## src/rtl/clkdiv_pkg.sv

```systemverilog
// Shared defaults, index-width helper and per-channel state layout for clk_divider_prog.
package clkdiv_pkg;

  localparam int CNT_W_DEF   = 16;
  localparam int DEF_DIV_DEF = 25000;

  function automatic int ch_w(input int n);
    return (n <= 2) ? 1 : $clog2(n);
  endfunction

  // Layout at the default counter width; channels rebuild it at their own CNT_W.
  typedef struct packed {
    logic [CNT_W_DEF-1:0] cnt;
    logic [CNT_W_DEF-1:0] half;
    logic [CNT_W_DEF-1:0] shadow;
    logic                 pend;
  } ch_state_t;

endpackage

```

## src/rtl/clkdiv_channel.sv

```systemverilog
// One divider channel: counter, shadow/apply of the half-period, registered clkout/tick.
// CLKDIV_PHASE_SYNC_EN adds the sync input that restarts the channel phase-aligned.
module clkdiv_channel
  import clkdiv_pkg::*;
#(
  parameter int CNT_W   = CNT_W_DEF,
  parameter int DEF_DIV = DEF_DIV_DEF
) (
  input  logic             clkin,
  input  logic             rst,
  input  logic             wr,
  input  logic [CNT_W-1:0] wr_div,
`ifdef CLKDIV_PHASE_SYNC_EN
  input  logic             sync,
`endif
  output logic             clkout,
  output logic             tick,
  output logic             pend
);

  typedef struct packed {
    logic [CNT_W-1:0] cnt;
    logic [CNT_W-1:0] half;
    logic [CNT_W-1:0] shadow;
    logic             pend;
  } state_t;

  localparam logic [CNT_W-1:0] DEF_H = CNT_W'(DEF_DIV);
  localparam logic [CNT_W-1:0] ONE   = {{(CNT_W-1){1'b0}}, 1'b1};

  state_t st;

  assign pend = st.pend;

  always_ff @(posedge clkin or negedge rst) begin
    if (!rst) begin
      st     <= '{cnt: '0, half: DEF_H, shadow: DEF_H, pend: 1'b0};
      clkout <= 1'b0;
      tick   <= 1'b0;
    end else begin
      tick <= 1'b0;
`ifdef CLKDIV_PHASE_SYNC_EN
      if (sync) begin
        st.cnt <= '0;
        clkout <= 1'b0;
        if (st.pend) begin
          st.half <= st.shadow;
          st.pend <= 1'b0;
        end
      end else
`endif
      if (st.half == '0) begin
        st.cnt <= '0;
        clkout <= 1'b0;
        if (st.pend) begin
          st.half <= st.shadow;
          st.pend <= 1'b0;
        end
      end else if (st.cnt == st.half - ONE) begin
        st.cnt <= '0;
        clkout <= ~clkout;
        tick   <= 1'b1;
        // New half-period only lands on the falling edge that closes a full period.
        if (clkout && st.pend) begin
          st.half <= st.shadow;
          st.pend <= 1'b0;
        end
      end else begin
        st.cnt <= st.cnt + ONE;
      end
      // Placed last so a same-edge write keeps pend set and lands in the shadow.
      if (wr) begin
        st.shadow <= wr_div;
        st.pend   <= 1'b1;
      end
    end
  end

endmodule

```

## src/rtl/clk_divider_prog.sv

```systemverilog
// Runtime-programmable multi-channel 50%-duty clock divider with per-channel tick strobes.
// CLKDIV_PHASE_SYNC_EN adds a sync input that realigns all channels.
module clk_divider_prog
  import clkdiv_pkg::*;
#(
  parameter int NUM_CH  = 4,
  parameter int CNT_W   = CNT_W_DEF,
  parameter int DEF_DIV = DEF_DIV_DEF
) (
  input  logic                      clkin,
  input  logic                      rst,
  input  logic                      wr_en,
  input  logic [ch_w(NUM_CH)-1:0]   wr_ch,
  input  logic [CNT_W-1:0]          wr_div,
`ifdef CLKDIV_PHASE_SYNC_EN
  input  logic                      sync,
`endif
  output logic [NUM_CH-1:0]         clkout,
  output logic [NUM_CH-1:0]         tick,
  output logic [NUM_CH-1:0]         pend
);

  localparam int CH_W = ch_w(NUM_CH);

  logic [NUM_CH-1:0] wr_sel;

  for (genvar i = 0; i < NUM_CH; i++) begin : g_ch
    // Indices at or above NUM_CH match no channel, so such writes are dropped.
    assign wr_sel[i] = wr_en && (wr_ch == CH_W'(i));

    clkdiv_channel #(
      .CNT_W   (CNT_W),
      .DEF_DIV (DEF_DIV)
    ) u_ch (
      .clkin  (clkin),
      .rst    (rst),
      .wr     (wr_sel[i]),
      .wr_div (wr_div),
`ifdef CLKDIV_PHASE_SYNC_EN
      .sync   (sync),
`endif
      .clkout (clkout[i]),
      .tick   (tick[i]),
      .pend   (pend[i])
    );
  end

endmodule

```

## config.mk

```make
export PLATFORM = asap7
export DESIGN_NAME = clk_divider_prog
export DESIGN_NICKNAME = d
export VERILOG_FILES = /design/src/rtl/clkdiv_pkg.sv /design/src/rtl/clkdiv_channel.sv /design/src/rtl/clk_divider_prog.sv
export SDC_FILE = /design/constraint.sdc
export NUM_CORES = 1
export LEC_CHECK = 0
export ABC_CLOCK_PERIOD_IN_PS = 380
export BUFFER_PORTS_ARGS = -buffer_cell BUFx2_ASAP7_75t_R
export CORE_MARGIN = 1
export CORE_UTILIZATION = 45
export CORNER = BC
export CTS_BUF_LIST = BUFx16f_ASAP7_75t_R
export DETAILED_ROUTE_END_ITERATION = 6
export PLACE_DENSITY_LB_ADDON = 0.08
export RECOVER_POWER = 25
export SLEW_MARGIN = 40
export SYNTH_ARGS = -nofsm -noshare
export SYNTH_HDL_FRONTEND = slang
export SYNTH_SLANG_ARGS = --single-unit
```

## constraint.sdc

```tcl
# times in ps, capacitances in fF
create_clock -name clkin -period 380 [get_ports clkin]
set_input_delay 76 -clock clkin [delete_from_list [all_inputs] [get_ports clkin]]
set_output_delay 76 -clock clkin [all_outputs]
set_load 5 [all_outputs]
```

=== Yosys cells after proc, flatten, opt, wreduce, memory -nomap -nowiden ===
Cells that the tools add are included.

* Output and inout port bits: 12
* Register bits after elaboration: 204
* Word-level logic and storage cells: 136

* Muxes and demuxes: 52
* Add/subtract/negate cells: 8
* Equal/unequal tests: 11
* Reduce and logical (&&, ||, !) cells: 37
* Bitwise gates (word level): 4

{| class="wikitable"
|+ Operator list
! operator !! count
|-
| $mux W16 || 16
|-
| $mux W32 || 4
|-
| $add A16 B1 Y16 const B || 4
|-
| $eq A16 B16 Y1 || 4
|-
| $logic_not A16 Y1 || 4
|-
| $sub A16 B1 Y16 const B || 4
|-
| $mux W1 || 32
|-
| $reduce_bool A3 Y1 || 8
|-
| $reduce_bool A2 Y1 || 8
|-
| $reduce_and A3 Y1 || 4
|-
| $logic_and A1 B1 Y1 || 8
|-
| $ne A2 B1 Y1 const B || 4
|-
| $reduce_and A2 Y1 || 4
|-
| $eq A2 B2 Y1 const B || 2
|-
| $not A1 Y1 || 4
|-
| $eq A2 B1 Y1 const B || 1
|-
| $logic_not A2 Y1 || 1
|}

=== Depth between registers and ports, before layout ===
Gate-level depths: netlist of the first run.

* Word-level depth: 5
* Gate-level depth with buffers: 11

=== Hierarchy ===
From an unflattened synthesis of the first run, not the netlist that was laid out.

* Cells, all modules: 1154
* Area, all modules: 171.505 sq um

{| class="wikitable"
|+ Modules (own cells, without submodules)
! module !! seq. area each (sq um) !! cells each !! area an instance (sq um) !! times used
|-
| clkdiv_channel || 19.333 || 287 || 42.749 || 4
|-
| clk_divider_prog || 0.000 || 6 || 0.510 || 1
|}

=== Least setup slack after synthesis of the first run ===
Ideal clock, no wire load.

* Kind: register -> register
* Start: register g_ch[0].u_ch.st[19] (netlist name)
* End: register g_ch[0].u_ch.st[22] (netlist name)
* Clock period less this slack: 293.4 ps
* Arrival: 278.8 ps
* Setup time: 14.7 ps
* Path slack: 86.6 ps
* Data required time: 365.3 ps
* Stages on the path, launching flop included: 12
* Path through: DFFASRHQNx1 BUFx2 AND4x1 BUFx3 XNOR2x2 AO221x1 AO211x2 OR5x1 BUFx3 BUFx12f NAND3x1 OA21x2

* Cells in the longest elaborated chain, start to end: 4
* Elaborated cells between the ends (all ways): 8
* Those cells by class: add/sub: 1; eq/ne: 2; mux: 1; reduce/logical: 4

{| class="wikitable"
|+ RTL lines
! element !! RTL line !! source
|-
| start: declaration || clkdiv_channel.sv:31 || <nowiki>state_t st;</nowiki>
|-
| start signal: assignment || clkdiv_channel.sv:37 || <nowiki>st <= '{cnt: '0, half: DEF_H, shadow: DEF_H, pend: 1'b0};</nowiki>
|-
| $sub A16 B1 Y16 || clkdiv_channel.sv:59 || <nowiki>end else if (st.cnt == st.half - ONE) begin</nowiki>
|-
| $eq A16 B16 Y1 || clkdiv_channel.sv:59 ||
|-
| $reduce_bool A2 Y1 (no source line) || n/a ||
|-
| $reduce_and A3 Y1 (no source line) || n/a ||
|}

Several ways; a longest one is shown, not always the timed one.
A chain may end at the register's enable or synchronous reset.

=== Worst setup path after layout of the first run ===
* Start: register g_ch[1].u_ch.st[17] (netlist name)
* End: register g_ch[1].u_ch.st[27] (netlist name)

* Cells in the longest elaborated chain, start to end: 4
* Elaborated cells between the ends (all ways): 8
* Those cells by class: add/sub: 1; eq/ne: 2; mux: 1; reduce/logical: 4

{| class="wikitable"
|+ RTL lines
! element !! RTL line
|-
| start: declaration || clkdiv_channel.sv:31
|-
| start signal: assignment || clkdiv_channel.sv:37
|-
| $sub A16 B1 Y16 || clkdiv_channel.sv:59
|-
| $eq A16 B16 Y1 || clkdiv_channel.sv:59
|-
| $reduce_bool A2 Y1 (no source line) || n/a
|-
| $reduce_and A3 Y1 (no source line) || n/a
|}

Several ways; a longest one is shown, not always the timed one.

==> results of run 1 <==
==> final timing paths <==
kind | start | endpoint | slack, ps | depth (start not counted)
hold reg to reg | g_ch[3].u_ch.st[5] | g_ch[3].u_ch.st[21] | 38 | 1
min in group asynchronous | rst | g_ch[2].u_ch.st[35] | 64 | 1
setup / recovery | g_ch[1].u_ch.st[17] | g_ch[1].u_ch.st[27] | 45 | 7
max in group asynchronous | rst | g_ch[2].u_ch.st[6] | 163 | 2
hold / removal | g_ch[3].u_ch.st[5] | g_ch[3].u_ch.st[21] | 38 | 1
setup reg to reg | g_ch[1].u_ch.st[17] | g_ch[1].u_ch.st[27] | 45 | 7
==> area by class of cell <==
| cell class | instances | area share |
|---|---|---|
| clock buffer | 15 | 0.02426 |
| timing repair buffer | 48 | 0.01919 |
| tie | 204 | 0.04500 |
| sequential | 204 | 0.3900 |
| tap | 148 | 0.02176 |
| inverter | 127 | 0.02801 |
| multi-input combinational | 817 | 0.4675 |
| clock inverter | 8 | 0.004264 |
==> registers in the layout (all words and copies together) (netlist names) <==
| name | flops |
|---|---|
| g_ch.u_ch.st | 192 |
| g_ch.u_ch.clkout | 4 |
| g_ch.u_ch.pend | 4 |
| g_ch.u_ch.tick | 4 |
==> cell usage after synthesis (all sizes together), types with 2 or more instances <==
cell,count,area share
AND2,38,0.018
AND3,107,0.051
AND4,30,0.017
AND5,19,0.015
AO21,82,0.039
AO211,18,0.023
AO22,4,0.0029
AO221,22,0.018
AO32,2,0.0013
AOI21,27,0.017
AOI211,4,0.0038
AOI22,4,0.0032
BUF,85,0.037
DFFASRHQN,204,0.42
INV,127,0.030
NAND2,45,0.022
NAND3,32,0.028
NOR2,77,0.037
NOR3,12,0.011
OA21,53,0.030
OA211,9,0.0058
OAI21,30,0.019
OR2,18,0.0086
OR3,44,0.021
OR4,9,0.0050
OR5,16,0.010
XNOR2,59,0.052
XOR2,53,0.047
==> power groups by stage <==
| stage | clock, uW | combinational, uW | sequential, uW |
|---|---|---|---|
| global placement | 0 | 1810 | 1450 |
| floorplan | 0 | 1840 | 1290 |
| detailed placement | 0 | 1820 | 1450 |
| CTS | 697 | 1830 | 1440 |
| finish | 686 | 1830 | 1430 |
| global route | 721 | 1900 | 1460 |
==> logic make-up after synthesis <==
group	synth area share
flip-flops	0.4238
XOR/XNOR	0.09851
AND/OR/NAND/NOR	0.2438
other	0.0002397
AO/OA/AOI/OAI	0.1658
buffers and inverters	0.06791
==> metrics by stage <==
stage	hold WS (ps)	area, sq um
3_3_place_gp	40.94	192.8
3_5_place_dp	41.15	192.8
4_1_cts	37.77	198.5
2_1_floorplan	38.09	191.4
5_1_grt	38.26	198.3
6_report	38.15	198.3
==> per-layer routing <==
| layer | global-route usage | routed length [um] | vias to the layer above |
|---|---|---|---|
| M4 | 0.01169 | 203 | 30 |
| M1 | - | - | 4380 |
| M5 | 0.01123 | 44 | 0 |
| M7 | 0 | 0 | - |
| M3 | 0.1688 | 1667 | 394 |
| M2 | 0.2115 | 1416 | 6699 |
| M6 | 0 | 0 | 0 |
==> reports/metrics.yaml, run 1 <==
ir_worst_vdd_uv: 5308
synth_cell_types: 40
nets: 1437
die-area_sq_um: 490.0
numCtsBuffers: 14
outcome: "complete, no violations"
period_share: 0.8825
grt_overflow_total: 0
final_cell_mix: "204 x DFFASRHQNx1, 204 x TIEHIx1, 128 x INVx1"
internal_power_uw: 2424
rsz0062_at_grt: "false"
n_fill_cell: 2149
antenna_cells: 0
cts_buffer_depth: 3
cap_violations: 0
setup_violations: 0
htreeDepth: 1
pwr-share-seq: 0.363
routed_wl_um: 3332
dp.cells: 1548
ys_warn_count: 1
die_w_um: 22.14
port_buffers: 32
drv_slew: 0
place_congestion: 0.5456
cp.buffers_inverters: 0
hpwl_um: 2410
max_slew.worst_pin.slew_ps: 227.2
power.density_mw_per_mm2: 19890
end_kind: "register"
hold_path_class: "register to register"
clkLatencyLatePin_ps: 54
pwr-share-comb: 0.463
ant_nets: 0
cpMostUsedCell: "OA21x2"
drtIter0Drc: 265
slowest_delay_ps: 57
coreArea_sq_um: 401.4
required_ps: 427
cts_setup_buffers: 0
cp_slowest_cell: "DFFASRHQNx1"
synth.avg_cell_area_sq_um: 0.1479
fin_skew_ps: 4.521
p_leak_uw: 0.09900
tns_ps: 0
root_buffer: "BUFx16f"
netlist_area_sq_um: 182.5
crit_family: "simple AND/OR/NAND/NOR gates"
switching_share: 0.3854
fin_util: 0.4941
post-place-ws_ps: 52.30
setup_slack_ps: 44.67
pwr-share-clk: 0.174
final_cells: 1571
max_freq_mhz: 2982
netSwitchingPower_uw: 1520
start_util: 0.4547
worstPathArrival_ps: 382
wire_per_inst_um: 2.121
ioPinCount: 33
grt_max_degree: 60
multi_input_comb_area_sq_um: 92.71
synth_ff_type: "DFFASRHQNx1"
synthArstFlopShare: 1.000
maxSlewHeadroom: 0.2901
total_power_uw: 3944
synthCells: 1234
cp_max_fo: 17
grt_pass1_wl_um: 5361
drc_errors: 0
cts.sink_count: 204
clkTransAtPathRegs_ps: 15
worstSetupStartpointType: "register"
grt_use_total: 0.08266
seq_area_frac_synth: 0.4238
first_pass_iters: 4
grt_pass1_vias: 10370
vias: 11500
finalCriticalPeriod_ps: 335.3
vias_per_cell: 7.322
synth_seq_cells: 204
drive_gt1_frac: 0.2270
critical_path_class: "register to register"
fp-row-count: 74
cts_resized: 0
path_cells: "AND4x1 -> AND5x1 -> OA211x2 -> OA21x2 -> AND5x2 -> AOI22x1 -> OA21x2"
cts_tree: "built"
hold_buffers: 0
die_y_um: 22.14
seqCellArea_sq_um: 77.33
finalHoldViolCount: 0
area_delta_synth_final_pct: 8.669
(Power assumes the default switching activity.)
==> run 2: changes to the inputs <==
GPL_ROUTABILITY_DRIVEN = 0   (was unset)
PLACE_DENSITY = 0.7   (was unset)
PLACE_DENSITY_LB_ADDON = unset   (was 0.08)
SYNTH_HIERARCHICAL = 1   (was unset)
SYNTH_MINIMUM_KEEP_SIZE = 0   (was unset)
==> reports/metrics.yaml, run 2 <==
cap_violations: 0  # unchanged
drtIter0Drc: 407  # +54%
hpwl_um: 2165  # -10%
max_slew.worst_pin.slew_ps: 190.2  # -36.96 ps
n_fill_cell: 1864  # -13%
rsz0062_at_grt: "false"
drive_gt1_frac: 0.2622  # +0.03525
whs_ps: 40.99  # +2.842 ps
finalCriticalPeriod_ps: 324.9  # -10.47 ps
pwr-share-seq: 0.414  # +0.051
grt_pass1_vias: 9785  # -5.6%
required_ps: 425  # -2 ps
largest_reg_flops: 192  # unchanged
root_buffer: "BUFx16f"
ys_warn_count: 36  # +35
htreeDepth: 1  # unchanged
routed_wl_um: 3048  # -8.5%
clkLatencyLatePin_ps: 54  # about the same
reg2reg_slack_ps: 55  # +10 ps
cts.sink_count: 204  # unchanged
hold_buffers: 0  # unchanged
yosysMostFrequentCell: "DFFASRHQNx1"
vias_per_cell: 7.312  # -0.14%
synth_ff_type: "DFFASRHQNx1"
setup_violations: 0  # unchanged
die-area_sq_um: 463.2  # -5.5%
r2r-start: "g_ch[2].u_ch/st[18]"
period_share: 0.8549  # -0.02755
worstHoldStart: "wr_div[0]"
grt_pass1_wl_um: 4870  # -9.2%
ys_top_cells_by_count: "204 x DFFASRHQNx1, 156 x INVx1, 80 x OA21x2"
regMostFlops: "g_ch.u_ch/st"
yosysTopAreaCell: "DFFASRHQNx1"
internal_power_uw: 1538  # -37%
synth_top_area_frac: 0.4509  # +0.02713
netlist_area_sq_um: 171.5  # -6.0%
fp-row-count: 72  # -2.7%
synthTopCellsByArea: "DFFASRHQNx1 45%, XNOR2x2 6.7%, AO221x1 5.4%"
netSwitchingPower_uw: 769.8  # -49%
worstPathArrival_ps: 370  # -12 ps
synthCells: 1154  # -6.5%
die_w_um: 21.52  # -2.8%
port_buffers: 32  # unchanged
power.density_mw_per_mm2: 12260  # -38%
end_kind: "register"
cts_resized: 0  # unchanged
area_delta_synth_final_pct: 9.725
cts_setup_buffers: 0  # unchanged
endpoint: "g_ch[2].u_ch/st[24]"
critical_path_class: "register to register"
wire_per_inst_um: 2.015  # -5.0%
worst_r2r_path_depth: 7  # unchanged
outcome: "complete, no violations"
synthArstFlopShare: 1.000  # unchanged
clkTransAtPathRegs_ps: 17  # +2 ps
drc_errors: 0  # unchanged
numCtsBuffers: 13  # -1
pwr-share-comb: 0.316  # -0.147
vias: 11060  # -3.8%
max_freq_mhz: 3078  # +3.2%
rr_endpoint: "g_ch[2].u_ch/st[24]"
pwr-share-clk: 0.269  # +0.095
drv_slew: 0  # unchanged
crit_start: "g_ch[2].u_ch/st[18]"
nets: 1384  # -3.7%
synth_seq_cells: 204  # unchanged
p_leak_uw: 0.09758  # -1.4%
cp_max_fo: 16  # -1
ant_nets: 0  # unchanged
fin_skew_ps: 5.478  # +0.9573 ps
seq_area_frac_synth: 0.4509  # +0.02713
start_util: 0.4526  # -0.002100
switching_share: 0.3336  # -0.05176
grt_max_degree: 47  # -22%
die_y_um: 21.52  # -2.8%
antenna_cells: 0  # unchanged
cts_tree: "built"
hold_path_class: "input pin to register"
tns_ps: 0  # unchanged
ir_worst_vdd_uv: 4505  # -15%
cts_buffer_depth: 3  # unchanged
ioPinCount: 33  # unchanged
maxSlewHeadroom: 0.4056  # +0.1155
coreArea_sq_um: 379.0  # -5.6%
finalHoldViolCount: 0  # unchanged
worstSetupStartpointType: "register"
synth.avg_cell_area_sq_um: 0.1486  # +0.50%
synth_cell_types: 32  # -20%
grt_use_total: 0.07903  # -0.003629
final_cell_mix: "204 x DFFASRHQNx1, 204 x TIEHIx1, 157 x INVx1"
first_pass_iters: 5  # +1
grt_overflow_total: 0  # unchanged
## run 2: worst min path at each step
stage                                     end  slack [ps]  depth (start not counted)
final                      g_ch[3].u_ch/st[1]          41                          2
after floorplan           g_ch[0].u_ch/st[14]          46                          2
after global placement     g_ch[1].u_ch/st[1]          47                          2
after detailed placement  g_ch[2].u_ch/st[14]          47                          2
after CTS                   g_ch[1].u_ch/tick          34                          1
after global routing       g_ch[2].u_ch/st[1]          42                          2
## run 2: power by group through the flow
stage,Sequential [uW],Combinational (uW),Clock [uW]
floorplan,924,699,0
global placement,967,721,0
detailed placement,969,731,0
CTS,957,732,628
global route,967,762,651
finish,956,730,622
## run 2: area by class of cell
class	instances	area, sq um	area share
Timing Repair Buffer	46	3.485	0.01852
Tap cell	144	4.199	0.02231
Clock inverter	8	0.6269	0.003332
Clock buffer	13	4.170	0.02216
Inverter	158	6.940	0.03688
Multi-Input combinational cell	736	82.51	0.4384
Sequential cell	204	77.33	0.4109
Tie cell	204	8.923	0.04742
## run 2: routing by layer
layer | GRT usage | wire, um | vias up
M7 | 0 | 0 | -
M6 | 0 | 0 | 0
M5 | 0.009236 | 34 | 0
M4 | 0.01251 | 285 | 39
M3 | 0.1588 | 1519 | 591
M2 | 0.2060 | 1209 | 6291
M1 | - | - | 4142
## run 2: logic make-up (layout without fill, tap and decap cells)
group	Yosys count	in the layout	synth area share
buffers and inverters	210	225	0.06699
AOI/OAI and AO/OA	244	244	0.1591
xor gates and xnor gates	108	108	0.1017
and+or+nand+nor	384	384	0.2203
other	4	204	0.001020
DFF	204	204	0.4509
## run 2: stage by stage
step | std cells | power (uW) | instance area, sq um | utilization | setup slack, ps
global route | 1513 | 2380 | 188.2 | 0.4966 | 45.75
CTS | 1513 | 2317 | 188.5 | 0.4973 | 57.28
floorplan | 1354 | 1622 | 180.3 | - | 115.1
global placement | 1492 | 1688 | 183.7 | 0.4846 | 68.40
finish | 1513 | 2307 | 188.2 | 0.4966 | 55.14
detailed placement | 1492 | 1699 | 183.7 | 0.4846 | 61.87
## run 2: worst max-delay path, cell delays in order (launching register included)
cell and delay [ps]:
DFFASRHQNx1 53, AND4x1 52, AND4x2 41, NAND3x1 9
XNOR2x2 22, AND4x1 55, AOI22x1 45, OA21x2 31
==> run 3: changes to the inputs <==
SYNTH_HIERARCHICAL = unset   (was 1)
SYNTH_MINIMUM_KEEP_SIZE = unset   (was 0)
==> reports/metrics.yaml, run 3 (synthesis results as in run 1) <==
outcome: "complete, no violations"
pwr-share-clk: 0.161  # -0.108
die_w_um: 22.14  # +2.9%
vias_per_cell: 7.334  # +0.30%
path_cells: "AND4x1 -> AND5x1 -> OA211x2 -> OA21x2 -> AND5x2 -> AOI22x1 -> OA21x2"
tns_ps: 0  # unchanged
fin_skew_ps: 5.643  # +0.1653 ps
endpoint: "g_ch[1].u_ch.st[20]"
wire_per_inst_um: 2.034  # +0.95%
drtIter0Drc: 367  # -9.8%
drive_gt1_frac: 0.2293  # -0.03292
crit_start: "g_ch[1].u_ch.st[17]"
max_freq_mhz: 2986  # -3.0%
vias: 11540  # +4.3%
power.density_mw_per_mm2: 19610  # +60%
routed_wl_um: 3201  # +5.0%
area_delta_synth_final_pct: 8.437
maxSlewHeadroom: 0.4729  # +0.06725
drc_errors: 0  # unchanged
worstSetupStartpointType: "register"
end_kind: "register"
antenna_cells: 0  # unchanged
crit_family: "simple AND/OR/NAND/NOR gates"
final_cell_mix: "204 x DFFASRHQNx1, 204 x TIEHIx1, 127 x INVx1"
die-area_sq_um: 490.0  # +5.8%
finalCriticalPeriod_ps: 334.9  # +10.06 ps
largest_reg_flops: 192  # unchanged
pwr-share-comb: 0.471  # +0.155
cp_max_fo: 17  # +1
htreeDepth: 1  # unchanged
clkTransAtPathRegs_ps: 19  # +2 ps
p_leak_uw: 0.09863  # +1.1%
worstPathArrival_ps: 382  # +12 ps
first_pass_iters: 4  # -1
drv_slew: 0  # unchanged
cp.buffers_inverters: 0  # unchanged
coreArea_sq_um: 401.4  # +5.9%
slowest_delay_ps: 59  # +3 ps
grt_pass1_vias: 10580  # +8.1%
nets: 1441  # +4.1%
required_ps: 427  # +2 ps
worst_r2r_path_depth: 7  # unchanged
regMostFlops: "g_ch.u_ch.st"
cts_setup_buffers: 0  # unchanged
grt_max_degree: 76  # +62%
port_buffers: 32  # unchanged
critical_path_class: "register to register"
cp_slowest_cell: "DFFASRHQNx1"
cts_buffer_depth: 3  # unchanged
pwr-share-seq: 0.368  # -0.046
cts_resized: 0  # unchanged
total_power_uw: 3881  # +68%
internal_power_uw: 2377  # +55%
fp-row-count: 74  # +2.8%
r2r-start: "g_ch[1].u_ch.st[17]"
cap_violations: 0  # unchanged
grt_use_total: 0.07989  # +0.0008650
reg2reg_slack_ps: 45  # -10 ps
setup_violations: 0  # unchanged
grt_pass1_wl_um: 5247  # +7.7%
finalHoldViolCount: 0  # unchanged
die_y_um: 22.14  # +2.9%
switching_share: 0.3874  # +0.05378
hold_buffers: 0  # unchanged
clkLatencyLatePin_ps: 54  # about the same
grt_overflow_total: 0  # unchanged
rsz0062_at_grt: "false"
hold_path_class: "input pin to register"
hpwl_um: 2340  # +8.1%
ant_nets: 0  # unchanged
root_buffer: "BUFx16f"
cp.depth: 7  # unchanged
cts_tree: "built"
ir_worst_vdd_uv: 5722  # +27%
start_util: 0.4547  # +0.002100
numCtsBuffers: 13  # unchanged
netSwitchingPower_uw: 1503  # +95%
ioPinCount: 33  # unchanged
max_slew.worst_pin.slew_ps: 168.7  # -21.52 ps
period_share: 0.8814  # +0.02648
cts.sink_count: 204  # unchanged
rr_endpoint: "g_ch[1].u_ch.st[20]"
cpMostUsedCell: "OA21x2"
run 3: cell count changes in the layout (fill, tap and decap cells not counted), moves of 25 or more:
| cell | previous run | this run |
|---|---|---|
| AND3x1 | 45 | 107 |
| AO221x1 | 64 | 22 |
| OA21x2 | 80 | 53 |
| INVx1 | 157 | 127 |
| NAND2x1 | 76 | 44 |
| XOR2x2 | 28 | 53 |
| NOR2x1 | 16 | 77 |
| AND4x1 | 68 | 30 |
| AND2x2 | 72 | 38 |
run 3: metrics by stage:
stage                     area (sq um)  worst slack, ps  hold WS [ps]    util  std cells
final                            197.9            45.07         38.65  0.4930       1574
after detailed placement         193.0            54.12         40.61  0.4808       1551
after CTS                        197.8            49.83         37.71  0.4928       1572
after floorplan                  191.4            86.58         38.09       -       1437
after global placement           193.0            56.80         40.63  0.4808       1551
after global routing             197.9            38.71         38.40  0.4930       1574
run 3: power groups by stage:
| stage | clock network [uW] | logic [uW] | registers (uW) |
|---|---|---|---|
| finish | 625 | 1830 | 1430 |
| global route | 655 | 1900 | 1460 |
| CTS | 632 | 1820 | 1430 |
| detailed placement | 0 | 1820 | 1450 |
| global placement | 0 | 1800 | 1440 |
| floorplan | 0 | 1840 | 1290 |
run 3: final cells by class:
| type | count | area, sq um |
|---|---|---|
| clock inverters | 8 | 0.6415 |
| fillers | 1956 | 203.5 |
| inverters | 127 | 5.555 |
| clock buffers | 13 | 4.170 |
| multi-input cells | 817 | 92.71 |
| tie cells | 204 | 8.923 |
| repair buffers | 53 | 4.228 |
| well taps | 148 | 4.316 |
| flip-flops and latches | 204 | 77.33 |
run 3: worst min-delay path by stage:
stage	start	to	slack (ps)	depth (start not counted)
2_1_floorplan	g_ch[3].u_ch.st[1]	g_ch[3].u_ch.st[17]	38	1
3_3_place_gp	g_ch[3].u_ch.st[16]	g_ch[3].u_ch.st[32]	41	1
3_5_place_dp	g_ch[3].u_ch.st[12]	g_ch[3].u_ch.st[28]	41	1
4_1_cts	g_ch[3].u_ch.st[4]	g_ch[3].u_ch.st[20]	38	1
5_1_grt	wr_div[11]	g_ch[1].u_ch.st[12]	38	2
6_report	wr_div[0]	g_ch[0].u_ch.st[1]	39	2
run 3: routing by layer:
metal	up-vias	GRT usage	wire (um)	part of all wire
M7	-	0	0	0
M2	6596	0.2012	1228	0.38
M6	0	0	1	0.00031
M1	4387	-	-	-
M4	30	0.01321	301	0.094
M5	2	0.008072	31	0.0097
M3	529	0.1666	1638	0.51
